===== config.mk =====
export PLATFORM = ihp-sg13g2
export DESIGN_NAME = fp_adder_sequential
export DESIGN_NICKNAME = d
export VERILOG_FILES = /design/src/rtl/fp_adder_pkg.sv /design/src/rtl/fp_lzc24.sv /design/src/rtl/fp_adder_sequential.sv
export SDC_FILE = /design/constraint.sdc
export NUM_CORES = 1
export LEC_CHECK = 0
export BUFFER_PORTS_ARGS = -buffer_cell sg13g2_buf_4
export CORE_MARGIN = 20
export CORE_UTILIZATION = 35
export CTS_BUF_LIST = sg13g2_buf_4 sg13g2_buf_8
export DETAILED_ROUTE_END_ITERATION = 8
export PLACE_DENSITY_LB_ADDON = 0.08
export REMOVE_ABC_BUFFERS = 1
export SLEW_MARGIN = 15
export SYNTH_ARGS = -nofsm -noshare
export SYNTH_HDL_FRONTEND = slang
export SYNTH_HIERARCHICAL = 1
export SYNTH_SLANG_ARGS = --single-unit

===== constraint.sdc =====
create_clock -name clk -period 6 [get_ports clk]
set_input_delay 0.3 -clock clk [delete_from_list [all_inputs] [get_ports clk]]
set_output_delay 0.3 -clock clk [all_outputs]
set_load 0.02 [all_outputs]

===== src/rtl/fp_adder_pkg.sv =====
// Shared types and constants for the single-precision pipelined adder.
package fp_adder_pkg;

  localparam int EXP_W = 8;
  localparam int MAN_W = 23;
  localparam int BIAS  = 127;

  localparam logic [EXP_W-1:0] EXP_MAX = 8'd255;
  localparam logic [30:0]      SAT_MAG = 31'h7FFFFFFF;

  typedef struct packed {
    logic             sign;
    logic [EXP_W-1:0] exp;
    logic [MAN_W-1:0] man;
  } fp32_t;

  // Aligned sum handed from the add stage to the normalize stage.
  typedef struct packed {
    logic               sign;
    logic signed [9:0]  exp;
    logic [24:0]        sum;
    logic               force_ovf;
  } s2_t;

endpackage


===== src/rtl/fp_lzc24.sv =====
// 24-bit leading-zero counter; returns 24 for an all-zero input.
module fp_lzc24 (
  input  logic [23:0] din,
  output logic [4:0]  cnt
);

  // Ascending scan: the most significant set bit is the last one to write cnt.
  always_comb begin
    cnt = 5'd24;
    for (int i = 0; i < 24; i++) begin
      if (din[i]) cnt = 5'(23 - i);
    end
  end

endmodule


===== src/rtl/fp_adder_sequential.sv =====
// Pipelined IEEE-754 single-precision adder with truncation and saturation.
// FP_ADD_IN_REG_EN adds an input register stage (latency 3 instead of 2).
module fp_adder_sequential
  import fp_adder_pkg::*;
(
  input  logic        clk,
  input  logic        rst,
  input  logic [31:0] a,
  input  logic [31:0] b,
  output logic [31:0] result,
  output logic        overflow
);

  fp32_t fa, fb;

`ifdef FP_ADD_IN_REG_EN
  always_ff @(posedge clk or negedge rst) begin
    if (!rst) begin
      fa <= '0;
      fb <= '0;
    end else begin
      fa <= a;
      fb <= b;
    end
  end
`else
  assign fa = a;
  assign fb = b;
`endif

  // Add stage: flush denormals, pick the larger magnitude, align the smaller.
  logic [23:0] sig_a, sig_b, sig_l, sig_s, sig_sh;
  logic [30:0] key_a, key_b;
  logic [7:0]  exp_l, exp_s, exp_diff;
  logic        a_big;
  s2_t         s2_d, s2_q;

  always_comb begin
    sig_a    = (fa.exp != 8'd0) ? {1'b1, fa.man} : 24'd0;
    sig_b    = (fb.exp != 8'd0) ? {1'b1, fb.man} : 24'd0;
    key_a    = (fa.exp != 8'd0) ? {fa.exp, fa.man} : 31'd0;
    key_b    = (fb.exp != 8'd0) ? {fb.exp, fb.man} : 31'd0;
    a_big    = (key_a >= key_b);
    sig_l    = a_big ? sig_a : sig_b;
    sig_s    = a_big ? sig_b : sig_a;
    exp_l    = a_big ? fa.exp : fb.exp;
    exp_s    = a_big ? fb.exp : fa.exp;
    exp_diff = exp_l - exp_s;
    sig_sh   = (exp_diff >= 8'd24) ? 24'd0 : (sig_s >> exp_diff);

    s2_d.sign      = a_big ? fa.sign : fb.sign;
    s2_d.exp       = {2'b00, exp_l};
    s2_d.sum       = (fa.sign == fb.sign) ? ({1'b0, sig_l} + {1'b0, sig_sh})
                                          : ({1'b0, sig_l} - {1'b0, sig_sh});
    s2_d.force_ovf = (fa.exp == EXP_MAX) || (fb.exp == EXP_MAX);
  end

  always_ff @(posedge clk or negedge rst) begin
    if (!rst) s2_q <= '0;
    else      s2_q <= s2_d;
  end

  // Normalize stage.
  logic [4:0]        lz;
  logic signed [9:0] exp_n;
  logic [22:0]       man_n;
  logic [31:0]       res_d;
  logic              ovf_d;

  fp_lzc24 u_lzc (
    .din (s2_q.sum[23:0]),
    .cnt (lz)
  );

  always_comb begin
    if (s2_q.sum[24]) begin
      man_n = s2_q.sum[23:1];
      exp_n = s2_q.exp + 10'sd1;
    end else begin
      // Only the 23 stored bits survive, so shifting the low 23 bits suffices.
      man_n = s2_q.sum[22:0] << lz;
      exp_n = s2_q.exp - $signed({5'b00000, lz});
    end

    res_d = 32'd0;
    ovf_d = 1'b0;
    if (s2_q.force_ovf || exp_n >= 10'sd255) begin
      res_d = {s2_q.sign, SAT_MAG};
      ovf_d = 1'b1;
    end else if (s2_q.sum == 25'd0 || exp_n <= 10'sd0) begin
      res_d = 32'd0;
    end else begin
      res_d = {s2_q.sign, exp_n[7:0], man_n};
    end
  end

  always_ff @(posedge clk or negedge rst) begin
    if (!rst) begin
      result   <= 32'd0;
      overflow <= 1'b0;
    end else begin
      result   <= res_d;
      overflow <= ovf_d;
    end
  end

endmodule


; After elaboration in Yosys (flattened, before gate mapping)
; Cells that the tools add are included.
[totals]
reg_bits = 68
output_inout_bits = 33
inputBits = 66
wordCells = 66
[op_classes]
n_lt_le_gt_ge = 4
n_mux = 40
addsub = 5
eq_ne = 3
n_reduce_logical = 6
shifts = 2
[op_table]
columns = operator, count
row1 = 24-bit 2-to-1 mux, 5
row2 = 5-bit 2-to-1 mux, 16
row3 = 32-bit 2-to-1 mux, 2
row4 = 31-bit 2-to-1 mux, 2
row5 = 4-bit 2-to-1 mux, 8
row6 = 31-bit >= comparator, 1
row7 = 24-bit by 24-bit adder with 25-bit output, 1
row8 = 25-bit logical NOT, 1
row9 = 25-bit 2-to-1 mux, 1
row10 = 24-bit by 24-bit subtractor with 25-bit output, 1
row11 = 24-bit by 8-bit right shift with 24-bit output, 1
row12 = 23-bit 2-to-1 mux, 1
row13 = 23-bit by 5-bit << shifter with 23-bit output, 1
row14 = "8-bit equality test, second input constant", 2
row15 = 8-bit 2-to-1 mux, 2
row16 = 8-bit nonzero test, 2
row17 = "10-bit by 9-bit >= comparator with 1-bit output, second input constant", 1
row18 = "10-bit by 1-bit <= comparator with 1-bit output, second input constant", 1
row19 = 10-bit 2-to-1 mux, 1
row20 = "8-bit by 1-bit adder with 9-bit output, second input constant", 1
row21 = 8-bit by 5-bit subtractor with 9-bit output, 1
row22 = "8-bit by 5-bit >= comparator with 1-bit output, second input constant", 1
row23 = 8-bit subtractor, 1
row24 = 1-bit logical OR, 3
row25 = other kinds (2), 3

; Logic depth before layout (Yosys ltp)
; Gate-level depths: netlist of run 1.
[depth]
word_depth = 30
ltp_mapped = 41
ltp_nobuf = 27

; By module
; Netlist of run 1, hierarchy kept.
[by_module_without_submodules]
columns = module, seq_area_each_um2, area_each_um2, cells_each, instances
row1 = fp_adder_sequential, 3331.2, 20349.9, 1677, 1
row2 = fp_lzc24, 0.0, 466.3, 50, 1

; Worst setup path before layout of run 1
; OpenSTA, ideal clock, no wires.
[synth_timing]
path_kind = input -> register
start = input b[24]
end = register s2_q[24] in the netlist's numbering
cell_stages = 39
arrival_ns = 4.541
path_buffers = 12
required_ns = 5.874
setup_slack_ns = 1.333
setup_time_ns = 0.126
cell_sequence = buf_8 or4_1 buf_4 buf_16 buf_8 o21ai_1 a21oi_1 or3_1 nor4_2 a221oi_1 nor4_2 buf_2 o21ai_1 a22oi_1 buf_4 o21ai_1 buf_4 a21o_2 [3 not listed] and2_1 buf_2 nor4_2 and4_1 buf_4 and4_1 buf_4 nor2_1 xnor2_1 a22oi_1 and2_1 nand4_1 a21oi_2 nor3_1 nor4_2 nand3_1 o21ai_1 xnor2_1
[synth_lines]
columns = item, line_no
row1 = from (decl), fp_adder_sequential.sv:9  ; input logic [31:0] b,
row2 = to (signal assigned), fp_adder_sequential.sv:59  ; if (!rst) s2_q <= '0;
row3 = to (signal assigned), fp_adder_sequential.sv:60  ; else s2_q <= s2_d;
row4 = to (decl), fp_adder_sequential.sv:36  ; s2_t s2_d, s2_q;

==> metrics.cfg, run 1 <==
[setup_path]
reg2reg_depth = 24
cp-endpoint = s2_q[24]$_DFF_PN0_
startpoint = b[28]
cp_slowest_cell = or4_1
cpMostUsedCell = buf_1
r2r_slack_ns = 2.24
worstSetupPathType = in -> reg
crit_fanout = 8
path_buf_inv = 7
cp_data_arrival_time_ns = 5.70
critPathMaxStageDelay_ns = 0.35
crit_family = simple AND/OR/NAND/NOR gates
cp_data_required_time_ns = 6.10
cp.depth = 33
critPathLaunchType = primary input
worstReg2RegEnd = result[3]$_DFF_PN0_
r2r-start = s2_q[2]$_DFF_PN0_
end_kind = flip-flop

[cts]
cts_buffers = 17
cts.sinks = 68
cts_hold_buffers = 0
root_buffer = buf_8
tritoncts = built
clockBufferDepth = 2
path_clk_slew_ns = 0.03
clkLatencyLatePin_ns = 0.23
cts_max_level = 4

[drt]
vias = 12600
wire_per_inst_um = 32.0
vias_per_cell = 6.95
detail-route-antenna-nets = 0
drc_errors = 0
first_iter_violations = 823
first_pass_iters = 5
wl_um = 57800

[grt]
busiest_layer = Metal2
grt_pass1_wl_um = 86500
grt_util_metal2_pct = 23.7
gr-total-overflow = 0
antenna_found_initial = 0
first_global_vias = 12200
grtUsagemetal3_pct = 14.0
grt_max_degree = 17
metal4_usage_pct = 0.315
grt_usage_pct = 9.22

[sta]
min_period_over_period_pct = 93.2
finalWorstSetupSlack_ns = 0.408
fmax_ghz = 0.179
fin_worst_skew_ns = 0.00558
setup_violations = 0
whs_ns = 0.256
hold_viol = 0
finalMaxSlewViolations = 0
drv_fanout = 1
rsz0062_at_grt = false
worstMarginPinSlew_ns = 0.497
timing.final.crit_period_ns = 5.59
slew_headroom_pct = 80.2

[placement]
dp_hpwl_um = 49400
port_buffers = 98
dpl.cell_count = 1773
place_ws_ns = 0.180
place.gp.congestion = 0.499

[yosys]
synth-seq-cells = 68
synth_top_cell_area_share_pct = 16.0
yosysMostFrequentCell = nand2_1
syn_avg_cell_area_um2 = 12.1
synth_seq_area_share_pct = 16.0
netlist_area_um2 = 20800
syn_inst = 1727
yosysTopAreaCell = dfrbpq_1
synth_common_cells = nand2_1 (189), a21oi_1 (177), o21ai_1 (166)
synthDistinctLibCells = 40
yosysWarningCount = 4
synthTopCellsByArea = dfrbpq_1 (16%), mux2_1 (8.5%), a21oi_1 (7.7%), o21ai_1 (7.2%), nand2_1 (6.6%)
ys.flop_type = dfrbpq_1

[finish]
area_growth_pct = 3.66
seq_area_um2 = 3330
fin_nets = 1864
drive_gt1_share_pct = 8.79
post-route-util_pct = 37.2
antenna_cells = 0
finalNonFillerCells = 1808
multi_input_area_um2 = 14700
num-fill-cells = 3918

[power_and_ir_drop]
max-vdd-ir-drop_mv = 2.38
cellLeakagePower_nw = 2350
power.density_nw_per_um2 = 146

[floorplanning]
rows = 63
core_um2 = 58000
tap-cell-count = 0
die_w_um = 284
ios = 99
dieArea_um2 = 80600
die_h_um = 284
start_util_pct = 35.9

[status]
violations = max-fanout violations
status = finished with violations

[flow_run]
max-cap-violations = 0

[min_path]
min-delay-path-class = in -> async

## placed cells by master (no fill, tap or decap), types with 2 or more instances in the layout
cell type  netlist  final
xnor2_1         77     77
nor2_1         114    112
nor3_1          35     35
buf_1          133    166
inv_1           60     72
a21o_1          31     31
or4_1           12     12
a21oi_2          8      8
a221oi_1        42     42
and3_1          14     14
nand3_1         70     70
and2_1          51     51
mux4_1          15     15
buf_2           28     13
nand2_2          2      2
buf_8           26     19
xor2_1          21     21
nor4_1          25     25
nand2_1        189    189
a21oi_1        177    177
nand2b_1        56     56
dfrbpq_1        68     68
a22oi_1         60     60
or3_1            5      4
buf_4           37     98
nor4_2           7      7
nand4_1         18     18
nand3b_1         9      9
mux2_1          97     97
nor2b_1         24     24
or2_1           34     34
nor3_2           4      4
and4_1           4      4
nor2_2           1      3
o21ai_1        166    166
## report_power, final
group,switching [mW],total [mW],internal (mW)
combinational,0.973,1.80,0.831
clock,0.128,0.342,0.212
sequential,0.119,1.00,0.882
total,1.22,3.15,1.92
## final cells by class
cell class | count | area share [%]
clock buffers | 17 | 1.86
clock inverters | 12 | 0.303
inverters | 60 | 1.51
multi-input cells | 1372 | 68.0
flip-flops and latches | 68 | 15.4
repair buffers | 279 | 12.9
## metal layers
metal | routed length [um] | part of all wire, %
Metal2 | 29800 | 51
Metal3 | 24600 | 43
Metal4 | 3410 | 5.9
Metal5 | 51 | 0.088
## flip-flops by register name, summed over array words and instances, names as in the netlist
register  cells
overflow      1
s2_q         35
result       32
## metrics by stage
step | cell area [um2] | total power [mW] | TNS, ns
after global routing | 21600 | 3.38 | 0
after floorplan | 18300 | 2.24 | -7.10
after detailed placement | 21100 | 2.80 | 0
after CTS | 21500 | 3.16 | 0
after global placement | 21100 | 2.81 | 0
final | 21600 | 3.15 | 0
## how the worst min path moves through the flow
stage                                   from                   end  slack [ns]
after floorplan           s2_q[36]$_DFF_PN0_  result[31]$_DFF_PN0_        0.25
after global placement    s2_q[36]$_DFF_PN0_  result[31]$_DFF_PN0_        0.26
after detailed placement  s2_q[36]$_DFF_PN0_  result[31]$_DFF_PN0_        0.26
after CTS                                rst  result[29]$_DFF_PN0_        0.23
after global routing                     rst  result[29]$_DFF_PN0_        0.23
final                                    rst  result[29]$_DFF_PN0_        0.26
## logic make-up after synthesis
group / count (synthesis) / synth area share, %
flops: 68 / 16.0
simple gates: 676 / 28.7
compound gates: 485 / 23.5
mux: 113 / 11.3
xor+xnor: 98 / 6.83
buf+inv: 287 / 13.6
## timing repair
| item | in CTS | in global routing |
|---|---|---|
| endpoints found under the setup margin | 0 | 2 |
| hold endpoints to repair | 0 | 0 |
| gates resized for setup | 0 | 5 |
| setup buffers | 0 | 6 |
(Power assumes the default switching activity.)
==> run 2: changes to the inputs <==
--- a/config.mk
+++ b/config.mk
@@ -5,7 +5,7 @@
 export SDC_FILE = /design/constraint.sdc
 export NUM_CORES = 1
 export LEC_CHECK = 0
-export BUFFER_PORTS_ARGS = -buffer_cell sg13g2_buf_4
+export BUFFER_PORTS_ARGS = -buffer_cell sg13g2_buf_2
 export CORE_MARGIN = 20
 export CORE_UTILIZATION = 35
 export CTS_BUF_LIST = sg13g2_buf_4 sg13g2_buf_8
==> metrics.cfg, run 2 (same netlist as run 1, synthesis figures left out) <==
[status]
status = finished with violations
violations = max-fanout violations

[power_and_ir_drop]
switching_share_pct = 39.4  ; +0.60 points
power_frac_seq_pct = 32.1  ; +0.3 points
power.density_nw_per_um2 = 147  ; +1.0%
max-vdd-ir-drop_mv = 5.50  ; +130%
p_int_mw = 1.87  ; -2.6%
cellLeakagePower_nw = 2360  ; +0.55%
power.clock.fraction_pct = 11.1  ; +0.2 points
switching_power_mw = 1.22  ; -0.11%
combPwrFrac_pct = 56.8  ; -0.5 points

[grt]
gr-total-overflow = 0  ; unchanged
antenna_found_initial = 0  ; unchanged
grt_pass1_wl_um = 87100  ; +0.66%
grt_max_degree = 17  ; unchanged
first_global_vias = 12200  ; -0.066%
grt_usage_pct = 9.31  ; +0.088 points

[sta]
worstMarginPinSlew_ns = 0.635  ; +0.137 ns
timing.final.crit_period_ns = 5.52  ; -0.0713 ns
whs_ns = 0.260  ; +0.00306 ns
drv_fanout = 1  ; unchanged
rsz0062_at_grt = false
setup_violations = 0  ; unchanged
finalMaxSlewViolations = 0  ; unchanged
fin_worst_skew_ns = 0.00725  ; +0.00166 ns
hold_viol = 0  ; unchanged
timing.setup.tns_ns = 0  ; unchanged
min_period_over_period_pct = 92.0  ; -1.2 points
fmax_ghz = 0.181  ; +1.3%
slew_headroom_pct = 74.7  ; -5.5 points

[cts]
cts_hold_buffers = 0  ; unchanged
tritoncts = built
cts_max_level = 4  ; unchanged
cts_resized = 0  ; unchanged
cts_buffers = 17  ; unchanged
clockBufferDepth = 2  ; unchanged
path_clk_slew_ns = 0.03  ; about the same
cts_setup_buffers = 0  ; unchanged
root_buffer = buf_8
cts.sinks = 68  ; unchanged
clkLatencyLatePin_ns = 0.23  ; about the same

[finish]
post-route-util_pct = 36.3  ; -0.98 points
design_area_um2 = 21000  ; -2.6%
fin_nets = 1862  ; -0.11%
reg.largest.list = s2_q: 35 flops, result: 32 flops, overflow: 1 flops
area_growth_pct = 0.924
largest_register_ffs = 35  ; unchanged
layout_commonest_cell = nand2_1
num-fill-cells = 3979  ; +1.6%
top_register = s2_q
antenna_cells = 0  ; unchanged
final_cell_mix = nand2_1 (189), a21oi_1 (177), o21ai_1 (166), buf_1 (166), nor2_1 (114)
drive_gt1_share_pct = 8.53  ; -0.27 points

[setup_path]
cp_data_required_time_ns = 6.10  ; about the same
r2r-start = s2_q[2]$_DFF_PN0_
cp-endpoint = s2_q[24]$_DFF_PN0_
reg2reg_depth = 25  ; +4.2%
end_kind = flip-flop
cp_slowest_cell = or4_1
crit_fanout = 8  ; unchanged
critPathMaxStageDelay_ns = 0.36  ; about the same
r2r_slack_ns = 1.85  ; -0.39 ns
cp_data_arrival_time_ns = 5.62  ; -0.08 ns
startpoint = b[30]
critPathLaunchType = primary input
worstReg2RegEnd = result[3]$_DFF_PN0_
worstSetupPathType = in -> reg

[min_path]
min-delay-path-class = reg -> reg

[floorplanning]
tap-cell-count = 0  ; unchanged
dieArea_um2 = 80600  ; unchanged
die_h_um = 284  ; unchanged
ios = 99  ; unchanged
rows = 63  ; unchanged
start_util_pct = 35.9  ; unchanged
die_w_um = 284  ; unchanged
core_um2 = 58000  ; unchanged

[drt]
vias = 12500  ; -0.81%
wl_metal2_um = 29400  ; -1.1%
wire_per_inst_um = 32.1  ; +0.50%
detail-route-antenna-nets = 0  ; unchanged
first_iter_violations = 818  ; -0.61%
wl_metal4_um = 3400  ; -0.29%
wl_metal3_um = 25200  ; +2.5%
first_pass_iters = 5  ; unchanged
drc_errors = 0  ; unchanged
wl_um = 58000  ; +0.39%
vias_per_cell = 6.90  ; -0.70%

[placement]
placed_cell_area_um2 = 20500  ; -2.4%
place.gp.congestion = 0.501  ; +0.28%
dp_hpwl_um = 49300  ; -0.17%
port_buffers = 98  ; unchanged

[flow_run]
max-cap-violations = 0  ; unchanged

==> run 2: layout make-up <==
class	instances	area (um2)	area share (%)
clock buffer	17	401	1.91
inverter	60	327	1.55
multi-input combinational	1372	14700	69.7
clock inverter	12	65.3	0.311
timing repair buffer	277	2230	10.6
sequential	68	3330	15.9
==> run 2: critical path: cells and delay by family <==
kind	cells	cell delay [ns]
AO/OA/AOI/OAI	15	2.25
XOR/XNOR	1	0.12
buffers and inverters	7	1.13
AND/OR/NAND/NOR	11	1.79
==> run 2: worst min path at each step <==
| stage | startpoint | endpoint | slack [ns] | cells after the start |
|---|---|---|---|---|
| final | s2_q[36]$_DFF_PN0_ | result[31]$_DFF_PN0_ | 0.26 | 1 |
| after global routing | s2_q[36]$_DFF_PN0_ | result[31]$_DFF_PN0_ | 0.28 | 1 |
| after CTS | s2_q[36]$_DFF_PN0_ | result[31]$_DFF_PN0_ | 0.26 | 1 |
| after detailed placement | s2_q[36]$_DFF_PN0_ | result[31]$_DFF_PN0_ | 0.26 | 1 |
| after global placement | s2_q[36]$_DFF_PN0_ | result[31]$_DFF_PN0_ | 0.26 | 1 |
| after floorplan | s2_q[36]$_DFF_PN0_ | result[31]$_DFF_PN0_ | 0.25 | 1 |
==> run 2: power groups by stage <==
stage	clock network (mW)	registers (mW)	logic, mW
2_1_floorplan	0	1.02	1.22
3_3_place_gp	0	1.00	1.75
3_5_place_dp	0	1.00	1.75
4_1_cts	0.354	0.997	1.76
5_1_grt	0.371	1.01	1.94
6_report	0.344	0.994	1.76
==> run 2: through the flow <==
| step | setup WS (ns) | total power [mW] | instances |
|---|---|---|---|
| 6_report | 0.479 | 3.10 | 1806 |
| 5_1_grt | 0.0245 | 3.33 | 1806 |
| 4_1_cts | 0.535 | 3.11 | 1806 |
| 3_5_place_dp | 0.290 | 2.75 | 1777 |
| 3_3_place_gp | 0.382 | 2.75 | 1777 |
| 2_1_floorplan | -0.830 | 2.24 | 1500 |
==> run 2: metal layers <==
| layer | track usage, % | up-vias | part of all wire (%) |
|---|---|---|---|
| Metal1 | - | 6197 | - |
| Metal5 | 0 | - | 0 |
| Metal3 | 14.3 | 453 | 43 |
| Metal4 | 0.342 | 0 | 5.9 |
| Metal2 | 23.6 | 5811 | 51 |
